### src/rtl/i2c_pkg.sv
// Shared types and constants for the I2C target.
package i2c_pkg;

    typedef enum logic [3:0] {
        ST_IDLE,
        ST_ADDR,
        ST_ADDR_ACK,
        ST_REG,
        ST_REG_ACK,
        ST_WDATA,
        ST_WDATA_ACK,
        ST_RDATA,
        ST_RDATA_ACK,
        ST_IGNORE
    } i2c_tgt_state_t;

    localparam logic I2C_ACK  = 1'b0;
    localparam logic I2C_NACK = 1'b1;

endpackage

### src/rtl/i2c_target_pin_filter.sv
// Synchronises and debounces SCL/SDA, then derives bus events from the clean levels.
module i2c_pin_filter #(
    parameter int FILTER_LEN = 3
) (
    input  logic clk,
    input  logic rst_n,
    input  logic scl_i,
    input  logic sda_i,
    output logic sda_f_o,
    output logic scl_rise_o,
    output logic scl_fall_o,
    output logic start_o,
    output logic stop_o
);

    localparam int CW = $clog2(FILTER_LEN + 1);

    logic [1:0]    scl_sync_q, sda_sync_q;
    logic          scl_f_q, sda_f_q, scl_p_q, sda_p_q;
    logic [CW-1:0] scl_cnt_q, sda_cnt_q;

    // A new level is only accepted after FILTER_LEN consecutive cycles of disagreement.
    always_ff @(posedge clk or negedge rst_n) begin
        if (!rst_n) begin
            scl_sync_q <= 2'b11;
            sda_sync_q <= 2'b11;
            scl_f_q    <= 1'b1;
            sda_f_q    <= 1'b1;
            scl_p_q    <= 1'b1;
            sda_p_q    <= 1'b1;
            scl_cnt_q  <= '0;
            sda_cnt_q  <= '0;
        end else begin
            scl_sync_q <= {scl_sync_q[0], scl_i};
            sda_sync_q <= {sda_sync_q[0], sda_i};
            scl_p_q    <= scl_f_q;
            sda_p_q    <= sda_f_q;

            if (scl_sync_q[1] == scl_f_q) begin
                scl_cnt_q <= '0;
            end else if (scl_cnt_q == CW'(FILTER_LEN - 1)) begin
                scl_f_q   <= scl_sync_q[1];
                scl_cnt_q <= '0;
            end else begin
                scl_cnt_q <= scl_cnt_q + 1'b1;
            end

            if (sda_sync_q[1] == sda_f_q) begin
                sda_cnt_q <= '0;
            end else if (sda_cnt_q == CW'(FILTER_LEN - 1)) begin
                sda_f_q   <= sda_sync_q[1];
                sda_cnt_q <= '0;
            end else begin
                sda_cnt_q <= sda_cnt_q + 1'b1;
            end
        end
    end

    assign sda_f_o    = sda_f_q;
    assign scl_rise_o = scl_f_q & ~scl_p_q;
    assign scl_fall_o = ~scl_f_q & scl_p_q;
    assign start_o    = sda_p_q & ~sda_f_q & scl_f_q & scl_p_q;
    assign stop_o     = ~sda_p_q & sda_f_q & scl_f_q & scl_p_q;

endmodule

### src/rtl/i2c_target.sv
// I2C target with an auto-incrementing 8-bit register pointer and a strobe-based register bus.
module i2c_target
    import i2c_pkg::*;
#(
    parameter logic [6:0] DEV_ADDR   = 7'h50,
    parameter int         FILTER_LEN = 3
) (
    input  logic           clk,
    input  logic           rst_n,
    input  logic           scl_i,
    input  logic           sda_i,
    output logic           sda_o,
    output logic           sda_t,
    output logic [7:0]     reg_addr,
    output logic [7:0]     reg_wdata,
    output logic           reg_wr,
    output logic           reg_rd,
    input  logic [7:0]     reg_rdata,
    output logic           busy,
    output i2c_tgt_state_t state_o
);

    logic sda_f, scl_rise, scl_fall, start_evt, stop_evt;

    i2c_pin_filter #(.FILTER_LEN(FILTER_LEN)) u_filter (
        .clk        (clk),
        .rst_n      (rst_n),
        .scl_i      (scl_i),
        .sda_i      (sda_i),
        .sda_f_o    (sda_f),
        .scl_rise_o (scl_rise),
        .scl_fall_o (scl_fall),
        .start_o    (start_evt),
        .stop_o     (stop_evt)
    );

    i2c_tgt_state_t state_q;
    logic [3:0]     bit_cnt_q;
    logic [7:0]     shift_q;
    logic [7:0]     reg_addr_q, reg_wdata_q;
    logic           sda_t_q, reg_wr_q, reg_rd_q, busy_q, rw_q;
    logic [7:0]     shift_in;

    assign shift_in = {shift_q[6:0], sda_f};

    always_ff @(posedge clk or negedge rst_n) begin
        if (!rst_n) begin
            state_q     <= ST_IDLE;
            bit_cnt_q   <= '0;
            shift_q     <= '0;
            reg_addr_q  <= '0;
            reg_wdata_q <= '0;
            sda_t_q     <= 1'b1;
            reg_wr_q    <= 1'b0;
            reg_rd_q    <= 1'b0;
            busy_q      <= 1'b0;
            rw_q        <= 1'b0;
        end else begin
            reg_wr_q <= 1'b0;
            reg_rd_q <= 1'b0;
            if (stop_evt) begin
                state_q   <= ST_IDLE;
                sda_t_q   <= 1'b1;
                busy_q    <= 1'b0;
                bit_cnt_q <= '0;
            end else if (start_evt) begin
                state_q   <= ST_ADDR;
                sda_t_q   <= 1'b1;
                busy_q    <= 1'b1;
                bit_cnt_q <= '0;
            end else begin
                case (state_q)
                    ST_ADDR, ST_REG, ST_WDATA: begin
                        if (scl_rise) begin
                            shift_q   <= shift_in;
                            bit_cnt_q <= bit_cnt_q + 4'd1;
                            if (bit_cnt_q == 4'd7) begin
                                bit_cnt_q <= '0;
                                case (state_q)
                                    ST_ADDR: begin
                                        if (shift_in[7:1] == DEV_ADDR) begin
                                            state_q <= ST_ADDR_ACK;
                                            rw_q    <= shift_in[0];
                                        end else begin
                                            state_q <= ST_IGNORE;
                                        end
                                    end
                                    ST_REG: begin
                                        reg_addr_q <= shift_in;
                                        state_q    <= ST_REG_ACK;
                                    end
                                    default: begin
                                        reg_wdata_q <= shift_in;
                                        reg_wr_q    <= 1'b1;
                                        state_q     <= ST_WDATA_ACK;
                                    end
                                endcase
                            end
                        end
                    end
                    // bit_cnt 0: the fall ending bit 8 starts the ACK; 1: the fall ending the 9th clock.
                    ST_ADDR_ACK, ST_REG_ACK, ST_WDATA_ACK: begin
                        if (scl_fall) begin
                            if (bit_cnt_q == 4'd0) begin
                                sda_t_q   <= I2C_ACK;
                                bit_cnt_q <= 4'd1;
                            end else begin
                                sda_t_q   <= 1'b1;
                                bit_cnt_q <= '0;
                                case (state_q)
                                    ST_ADDR_ACK: begin
                                        if (rw_q) begin
                                            state_q  <= ST_RDATA;
                                            reg_rd_q <= 1'b1;
                                        end else begin
                                            state_q <= ST_REG;
                                        end
                                    end
                                    ST_REG_ACK: state_q <= ST_WDATA;
                                    default: begin
                                        state_q    <= ST_WDATA;
                                        reg_addr_q <= reg_addr_q + 8'd1;
                                    end
                                endcase
                            end
                        end
                    end
                    ST_RDATA: begin
                        if (reg_rd_q) begin
                            shift_q    <= reg_rdata;
                            sda_t_q    <= reg_rdata[7];
                            reg_addr_q <= reg_addr_q + 8'd1;
                            bit_cnt_q  <= '0;
                        end else if (scl_rise) begin
                            bit_cnt_q <= bit_cnt_q + 4'd1;
                        end else if (scl_fall) begin
                            if (bit_cnt_q == 4'd8) begin
                                state_q   <= ST_RDATA_ACK;
                                sda_t_q   <= 1'b1;
                                bit_cnt_q <= '0;
                            end else begin
                                sda_t_q <= shift_q[6];
                                shift_q <= {shift_q[6:0], 1'b0};
                            end
                        end
                    end
                    ST_RDATA_ACK: begin
                        if (scl_rise) begin
                            shift_q[0] <= sda_f;
                            bit_cnt_q  <= 4'd1;
                        end else if (scl_fall && bit_cnt_q == 4'd1) begin
                            bit_cnt_q <= '0;
                            if (shift_q[0] == I2C_ACK) begin
                                state_q  <= ST_RDATA;
                                reg_rd_q <= 1'b1;
                            end else begin
                                state_q <= ST_IGNORE;
                            end
                        end
                    end
                    default: ;
                endcase
            end
        end
    end

    assign sda_o     = 1'b0;
    assign sda_t     = sda_t_q;
    assign reg_addr  = reg_addr_q;
    assign reg_wdata = reg_wdata_q;
    assign reg_wr    = reg_wr_q;
    assign reg_rd    = reg_rd_q;
    assign busy      = busy_q;
    assign state_o   = state_q;

endmodule

### config.mk
export PLATFORM = ihp-sg13g2
export DESIGN_NAME = i2c_target
export DESIGN_NICKNAME = d
export VERILOG_FILES = /design/src/rtl/i2c_pkg.sv /design/src/rtl/i2c_target_pin_filter.sv /design/src/rtl/i2c_target.sv
export SDC_FILE = /design/constraint.sdc
export NUM_CORES = 1
export LEC_CHECK = 0
export BUFFER_PORTS_ARGS = -buffer_cell sg13g2_buf_2
export CAP_MARGIN = 20
export CORE_ASPECT_RATIO = 1.75
export CORE_MARGIN = 20
export CORE_UTILIZATION = 28
export DETAILED_ROUTE_END_ITERATION = 7
export SLEW_MARGIN = 20
export SYNTH_ARGS = -nofsm -noshare
export SYNTH_HDL_FRONTEND = slang
export SYNTH_SLANG_ARGS = --single-unit
### constraint.sdc
create_clock -name clk -period 1.1 [get_ports clk]
set_input_delay 0.275 -clock clk [delete_from_list [all_inputs] [get_ports clk]]
set_output_delay 0.275 -clock clk [all_outputs]
set_load 0.02 [all_outputs]
# Yosys cells after proc, flatten, opt, wreduce, memory -nomap -nowiden
# Cells that the tools add are included.
classes:
  n_addsub: 4
  n_eq_ne: 42
  muxes: 78
  bitwise_logic: 17
  n_reduce_logical: 22
ops:
  columns: ["cell", "n"]
  rows:
  - ["2-to-1 mux 4 bit", 26]
  - ["2-to-1 mux 8 bit", 7]
  - ["!= test 4 bit, second input constant", 10]
  - ["2-to-1 mux 7 bit", 5]
  - ["case mux 4 bit (4 select lines)", 2]
  - ["2-to-1 mux 1 bit", 27]
  - ["case mux 8 bit (3 select lines)", 1]
  - ["== test 4 x 3 -> 1 bit, second input constant", 5]
  - ["!= test 2 bit, second input constant", 8]
  - ["!= test 5 bit, second input constant", 3]
  - ["AND reduction 7 bit", 2]
  - ["!= test 6 bit, second input constant", 2]
  - ["case mux 6 bit (2 select lines)", 1]
  - ["AND reduction 6 bit", 2]
  - ["AND reduction 11 bit", 1]
  - ["AND reduction 10 bit", 1]
  - ["!= test 3 bit, second input constant", 3]
  - ["NOT 1 bit", 9]
  - ["adder 8 x 1 -> 8 bit, second input constant", 1]
  - ["bitwise AND 1 bit", 8]
  - ["== test 4 x 1 -> 1 bit, second input constant", 2]
  - ["== test 4 x 2 -> 1 bit, second input constant", 2]
  - ["== test 4 bit, second input constant", 2]
  - ["2-to-1 mux 2 bit", 4]
  - ["other kinds (20)", 29]
word_totals:
  reg_bits: 48
  inputBits: 12
  output_inout_bits: 25

# Logic depth before layout (Yosys ltp)
# Gate-level depths: netlist of the first run.
logic_depth:
  word_depth: 8
  ltp_mapped: 10
  mapped_depth_nobuf: 6

# By module
# From an unflattened synthesis of the first run, not the netlist that was laid out.
hier_totals:
  cells_unflattened: 289
  area_unflattened_um2: 4782.4
by_module_without_submodules:
  columns: ["module", "n_inst", "cells_each", "area_each_um2", "seq_area_each_um2"]
  rows:
  - ["i2c_target", 1, 257, 3994.9, 1763.6]
  - ["i2c_pin_filter", 1, 32, 787.4, 587.9]

# Worst setup path after synthesis of the first run
# No wires, ideal clock.
synth_path:
  kind: "reg-to-reg"
  start: "reg state_q[1], in the netlist state_o[1]"
  end: "reg reg_addr_q[0], in the netlist reg_addr[0]"
  arrival_time_ns: 1.166
  required_ns: 0.981
  setup_slack_ns: -0.185
  stages_incl_launch_ff: 10
  period_less_slack_ns: 1.285
  path_cell_list: "dfrbpq_1 -> buf_4 -> and2_1 -> buf_4 -> o21ai_1 -> o21ai_1 -> and4_1 -> buf_4 -> mux2_1 -> a21o_1"
synth_via:
  elab_chain_len: 4
synth_lines:
  columns: ["element", "line", "rtl"]
  rows:
  - ["start: declaration", "i2c_target.sv:37", "i2c_tgt_state_t state_q;"]
  - ["start signal: assignment", "i2c_target.sv:48", "state_q <= ST_IDLE;"]
  - ["start signal: assignment", "i2c_target.sv:62", "state_q <= ST_IDLE;"]
  - ["start signal: assignment", "i2c_target.sv:67", "state_q <= ST_ADDR;"]
  - ["== test 4 x 2 -> 1 bit (tied with other cells)", "i2c_target.sv:72, i2c_target.sv:79", null]
  - ["OR reduction 3 bit / OR reduction 2 bit (equally long branches)", null, null]
  - ["!= test 2 bit (no source line) / nonzero test 3 bit (equally long branches)", null, null]
  - ["AND reduction 10 bit (no source line)", null, null]
  - ["end signal: assignment", "i2c_target.sv:89", "reg_addr_q <= shift_in;"]
  - ["end signal: assignment", "i2c_target.sv:122", "reg_addr_q <= reg_addr_q + 8'd1;"]
  - ["end signal: assignment", "i2c_target.sv:132", "reg_addr_q <= reg_addr_q + 8'd1;"]
  - ["end: declaration", "i2c_target.sv:40", "logic [7:0] reg_addr_q, reg_wdata_q;"]
# Several ways; a longest one is shown, not always the timed one.
# A chain may end at the register's enable or synchronous reset.

# Worst setup path in the final report of the first run
layout_path:
  start: "reg u_filter.scl_p_q"
  end: "reg bit_cnt_q[1]"
layout_via:
  elab_chain_len: 7
layout_lines:
  columns: ["element", "line", "rtl"]
  rows:
  - ["start: declaration", "i2c_target_pin_filter.sv:19", "logic scl_f_q, sda_f_q, scl_p_q, sda_p_q;"]
  - ["start signal: assignment", "i2c_target_pin_filter.sv:36", "scl_p_q <= scl_f_q;"]
  - ["NOT 1 bit", "i2c_target_pin_filter.sv:60", "assign scl_rise_o = scl_f_q & ~scl_p_q;"]
  - ["bitwise AND 1 bit", "i2c_target_pin_filter.sv:60", null]
  - ["2-to-1 mux 4 bit", "i2c_target.sv:134", "end else if (scl_rise) begin"]
  - ["2-to-1 mux 4 bit", "i2c_target.sv:129", "if (reg_rd_q) begin"]
  - ["case mux 4 bit (4 select lines)", "i2c_target.sv:72", "case (state_q)"]
  - ["2-to-1 mux 4 bit", "i2c_target.sv:66", "end else if (start_evt) begin"]
  - ["2-to-1 mux 4 bit", "i2c_target.sv:61", "if (stop_evt) begin"]
  - ["end signal: assignment", "i2c_target.sv:76", "bit_cnt_q <= bit_cnt_q + 4'd1;"]
  - ["end signal: assignment", "i2c_target.sv:135", "bit_cnt_q <= bit_cnt_q + 4'd1;"]
  - ["end: declaration", "i2c_target.sv:38", "logic [3:0] bit_cnt_q;"]
# Several ways; a longest one is shown, not always the timed one.

==> results of run 1 <==
[kinds of logic after synthesis]
logic type	after synthesis	share of synthesized area, %
DFF	48	48.6
and+or+nand+nor	107	20.5
muxes	24	9.00
buffers and inverters	35	6.90
AOI/OAI and AO/OA	66	13.6
xor gates and xnor gates	4	1.20
other	1	0.150
[sequential cells by signal, indices dropped and copies added, names as in the netlist, 2 cells and up]
signal               cells
bit_cnt_q                4
shift_q                  7
state_o                  4
reg_addr                 8
u_filter.sda_sync_q      2
reg_wdata                8
u_filter.scl_sync_q      2
u_filter.scl_cnt_q       2
u_filter.sda_cnt_q       2
[layer usage]
layer / global-route usage [%] / vias to the layer above / routed length, um
Metal3: 6.15 / 140 / 3710
Metal2: 15.4 / 1131 / 6390
Metal4: 1.12 / 2 / 1250
Metal1: - / 1351 / -
Metal5: 0 / - / 5
[what timing repair did]
action	4_1_cts	5_1_grt
pin swaps	18	13
gates cloned	0	0
gates resized for setup	23	18
endpoints found under the setup margin	32	34
setup buffers	20	5
[metrics by stage]
step	TNS, ns	setup WS [ns]
after global placement	-1.58	-0.114
final	-2.02	-0.170
after detailed placement	-2.26	-0.143
after floorplan	-0.505	-0.104
after CTS	-1.14	-0.105
after global routing	-4.21	-0.223
[path summary, 6_finish.rpt]
path                       depth (start not counted)                      to  slack [ns]              startpoint
setup reg to reg                                   9            bit_cnt_q[1]       -0.17        u_filter.scl_p_q
setup / recovery                                   9            bit_cnt_q[1]       -0.17        u_filter.scl_p_q
hold / removal                                     0  u_filter.sda_sync_q[1]        0.19  u_filter.sda_sync_q[0]
max in group asynchronous                          3             reg_addr[7]        0.46                   rst_n
min in group asynchronous                          2        u_filter.scl_f_q        0.43                   rst_n
hold reg to reg                                    0  u_filter.sda_sync_q[1]        0.19  u_filter.sda_sync_q[0]
[Yosys cell counts, drive strengths merged]
cell	n
xor2	1
o21ai	30
xnor2	3
and2	6
a221oi	3
nand3b	2
nor4	3
a21o	4
nor2b	8
mux2	24
nand2	24
inv	20
tielo	1
a21oi	15
nor3	12
or3	1
nand2b	8
nor2	17
buf	15
dfrbpq	48
or2	6
and4	3
nand3	10
a22oi	14
and3	2
nand4	5
[cell type report]
cell class                 count  area (um^2)
sequential                    48         2360
tie                            1         7.26
timing repair buffer         156         1360
fill                        1076        10500
inverter                      20          109
multi-input combinational    201         2260
clock buffer                  16          263
[worst max-delay path: cells and delay by family (launching register included)]
family,cells,cell delay [ns]
DFF,1,0.18
buffers and inverters,3,0.26
and+or+nand+nor,2,0.20
AOI/OAI and AO/OA,4,0.50
[power by group]
| part | switching (W) | total (W) | internal (W) |
|---|---|---|---|
| Clock | 0.000458 | 0.00113 | 0.000674 |
| Sequential | 0.000237 | 0.00337 | 0.00313 |
| Combinational | 0.00185 | 0.00342 | 0.00157 |
| Total | 0.00255 | 0.00792 | 0.00538 |
==> flow_metrics.tcl, run 1 <==
set metrics [dict create \
    grt_overflow 0 \
    violations "setup timing" \
    path_clk_slew_ns 0.03 \
    leakagePower_nw 688 \
    holdWs_ns 0.192 \
    num_vias 2624 \
    grt_max_degree 9 \
    antenna_found_initial 0 \
    fanout_violations 0 \
    layout_common_cells "buf_1, buf_2, dfrbpq_1, o21ai_1, mux2_1" \
    power_density_nw_per_um2 1250 \
    die_y_um 214 \
    start_kind "flop" \
    cts_root_buf "buf_8" \
    hold_path_class "reg -> reg" \
    drive_gt1_share_pct 25.6 \
    ctsHoldBuffers 0 \
    tap_cells 0 \
    htree_levels 3 \
    core-area_um2 16800 \
    slowest_stage "dfrbpq_1" \
    dp_cells 403 \
    ant_nets 0 \
    dpl.hpwl_mm 9.03 \
    grt_pass1_vias 2551 \
    cp_cell_sequence "buf_2 -> nor2b_2 -> buf_1 -> buf_2 -> nand3_1 -> a22oi_1 -> o21ai_1 -> a22oi_1 -> o21ai_1" \
    placedInstanceArea_um2 5740 \
    drt_pass1_iterations 4 \
    layout_commonest_cell "buf_1" \
    yosys.area.top_type "dfrbpq_1" \
    drt_wl_total_mm 11.4 \
    max_stage_delay_ns 0.18 \
    dieArea_um2 29800 \
    die_w_um 139 \
    final_cells 442 \
    ys_ff_latch 48 \
    fin_util_pct 37.8 \
    gp_congestion 0.486 \
    insertion_delay_ns 0.17 \
    ys_seq_area_share_pct 48.6 \
    status "complete, but fails checks" \
    track_usage_pct 5.31 \
    final_nets 449 \
    finalCriticalPeriod_ns 1.27 \
    drv_cap 0 \
    p_total_w 0.00792 \
    diodes 0 \
    via_per_inst 5.94 \
    synth_top_area_share_pct 48.6 \
    synth.distinct_cells 35 \
    syn_inst 285 \
    syn_avg_cell_area_um2 17.0 \
    tritoncts "built" \
    wire_per_inst_um 25.7 \
    design_area_um2 6360 \
    num_rows 45 \
    grt_pass1_wl_mm 17.5 \
    worst_slew_pin_slew_ns 0.211 \
    start_util_pct 28.8 \
    finalSetupViolCount 26 \
    crit_type "reg -> reg" \
    slew_viol_final 0 \
    critPathRequiredTime_ns 1.15 \
    io_pins 37 \
    syn_nets 297 \
    max_freq_ghz 0.787 \
    hold_violations 0 \
    worst_clock_skew_ns 0.00361 \
    rsz0062_at_grt "yes" \
    drt-initial-drc-count 178 \
    drc 0 \
    path_max_fanout 4 \
    vdd_drop_max_uv 10700 \
    slew_headroom_pct 91.6 \
    critPathCaptureType "flop" \
    arrival_ns 1.32 \
    syn_area_um2 4840 \
    setup_slack_ns -0.170 \
    ys_top_cells_by_area "dfrbpq_1, mux2_1, o21ai_1" \
    cts.sinks 48 \
    cts_made_buffers 9 \
    clockBufferDepth 2 \
    area_growth_pct 31.5 \
    synth-warning-count 1 \
    fin_crit_sh_pct 115 \
    portBuffers 35 \
]
Power figures use the tool's default switching activity.
==> run 2: changes to the inputs <==
--- a/config.mk
+++ b/config.mk
@@ -11,6 +11,7 @@
 export CORE_MARGIN = 20
 export CORE_UTILIZATION = 28
 export DETAILED_ROUTE_END_ITERATION = 7
+export SKIP_CTS_REPAIR_TIMING = 1
 export SLEW_MARGIN = 20
 export SYNTH_ARGS = -nofsm -noshare
 export SYNTH_HDL_FRONTEND = slang
==> constraint.sdc (replaced) <==
create_clock -name clk -period 1.6 [get_ports clk]
set_input_delay 0.4 -clock clk [delete_from_list [all_inputs] [get_ports clk]]
set_output_delay 0.4 -clock clk [all_outputs]
set_load 0.02 [all_outputs]
==> run 2 against run 1 <==
The flow now finishes without violations. Fmax decreased by 13%. Sequential share of layout area up 7.0 points. Cell area shrank 16%. Non-clock buffer count decreased by 97. Wire length decreased by 10%. Total power fell by 40%. First-iteration DRC count is 12% lower. Die area unchanged. Cell count is 24% lower. Combinational power is 52% lower. Largest cell class unchanged. Largest power group is now registers.
==> flow_metrics.tcl, run 2 (same netlist as run 1, synthesis figures left out) <==
set metrics [dict create \
    status "complete, no violations" \
    drv_cap 0 \
    crit_type "reg -> reg" \
    whs_endpoint "u_filter.sda_sync_q[1]" \
    tns_ns 0 \
    num_vias 2370 \
    hold_violations 0 \
    finalCriticalPeriod_ns 1.46 \
    hold_depth 0 \
    wire_per_inst_um 30.2 \
    tritoncts "built" \
    die_w_um 139 \
    tap_cells 0 \
    track_usage_pct 4.85 \
    r2r-end "reg_addr[5]" \
    layout_common_cells "dfrbpq_1, buf_2, o21ai_1, mux2_1, nand2_1" \
    slew_headroom_pct 81.8 \
    reg2reg_depth 8 \
    max_freq_ghz 0.685 \
    fin_crit_sh_pct 91.2 \
    drc 0 \
    clockBufferDepth 2 \
    arrival_ns 1.51 \
    critPathRequiredTime_ns 1.65 \
    r2r-start "state_o[2]" \
    final_nets 352 \
    ant_nets 0 \
    grt_pass1_wl_mm 15.7 \
    via_per_inst 7.01 \
    slew_viol_final 0 \
    vdd_drop_max_uv 5350 \
    startpoint "state_o[2]" \
    dieArea_um2 29800 \
    worstHoldStart "u_filter.sda_sync_q[0]" \
    core-area_um2 16800 \
    io_pins 37 \
    dpl.hpwl_mm 8.23 \
    drt_wl_total_mm 10.2 \
    cts.sinks 48 \
    drt-initial-drc-count 156 \
    worst_slew_pin_slew_ns 0.457 \
    start_kind "flop" \
    area_growth_pct 9.98 \
    path_clk_slew_ns 0.03 \
    start_util_pct 28.8 \
    hold_path_class "reg -> reg" \
    setup_slack_ns 0.141 \
    htree_levels 3 \
    rsz0062_at_grt "no" \
    drt_pass1_iterations 4 \
    cts_root_buf "buf_8" \
    diodes 0 \
    leakagePower_nw 739 \
    critPathCaptureType "flop" \
    grt_pass1_vias 2226 \
    worst_clock_skew_ns 0.00362 \
    finalSetupViolCount 0 \
    cts_made_buffers 9 \
    grt_overflow 0 \
    p_total_w 0.00474 \
    insertion_delay_ns 0.17 \
    power_density_nw_per_um2 891 \
    grt_max_degree 9 \
    die_y_um 214 \
    pre_cts_ws_ns 0.115 \
    gp_congestion 0.499 \
    r2r_slack_ns 0.14 \
    fanout_violations 0 \
    layout_commonest_cell "dfrbpq_1" \
    path_max_fanout 8 \
    antenna_found_initial 0 \
    portBuffers 35 \
    drive_gt1_share_pct 16.6 \
    num_rows 45 \
]
-- run 2: cell types whose count changed in the layout (fill, tap and decap cells not counted), sizes merged --
cell / delta
buf: -104
-- run 2: power by group --
group | internal (W) | switching, W | total (W)
Clock | 0.000413 | 0.000290 | 0.000703
Sequential | 0.00214 | 0.000249 | 0.00239
Combinational | 0.000675 | 0.000970 | 0.00164
Total | 0.00323 | 0.00151 | 0.00474
-- run 2: how the worst max path moves through the flow --
stage | slack, ns | depth (start not counted) | end
5_1_grt | 0.02 | 8 | reg_addr[7]
2_1_floorplan | 0.31 | 9 | reg_addr[0]
3_3_place_gp | 0.16 | 8 | reg_addr[5]
3_5_place_dp | 0.12 | 8 | reg_addr[5]
4_1_cts | 0.11 | 8 | reg_addr[5]
6_report | 0.14 | 8 | reg_addr[5]
-- run 2: through the flow --
step	cell area (um^2)	util [%]	hold WS (ns)	std cells
final	5320	31.6	0.193	338
after global routing	5320	31.6	0.203	338
after CTS	5320	31.6	0.193	338
after detailed placement	5110	30.4	0.185	329
after global placement	5110	30.4	0.185	329
after floorplan	4840	-	0.184	285
-- run 2: per-layer routing --
layer	global-route usage (%)	vias up	share of wire, %	wire, um
Metal1	-	1147	-	-
Metal4	0.284	6	10	1030
Metal2	14.2	1091	53	5450
Metal5	0	-	0.35	36
Metal3	6.02	126	36	3680
-- run 2: final cells by class --
type / instances / area (um^2)
inverters: 20 / 109
tie cells: 1 / 7.26
clock buffers: 9 / 212
fillers: 1130 / 11500
flip-flops and latches: 48 / 2350
multi-input cells: 201 / 2140
repair buffers: 59 / 495
-- run 2: critical path: stages, from the launching register on --
cell	delay (ns)
dfrbpq_1	0.24
buf_1	0.17
and2_1	0.20
a21oi_1	0.12
nor2_2	0.20
buf_2	0.17
nand3_1	0.09
o21ai_1	0.06
a22oi_1	0.08
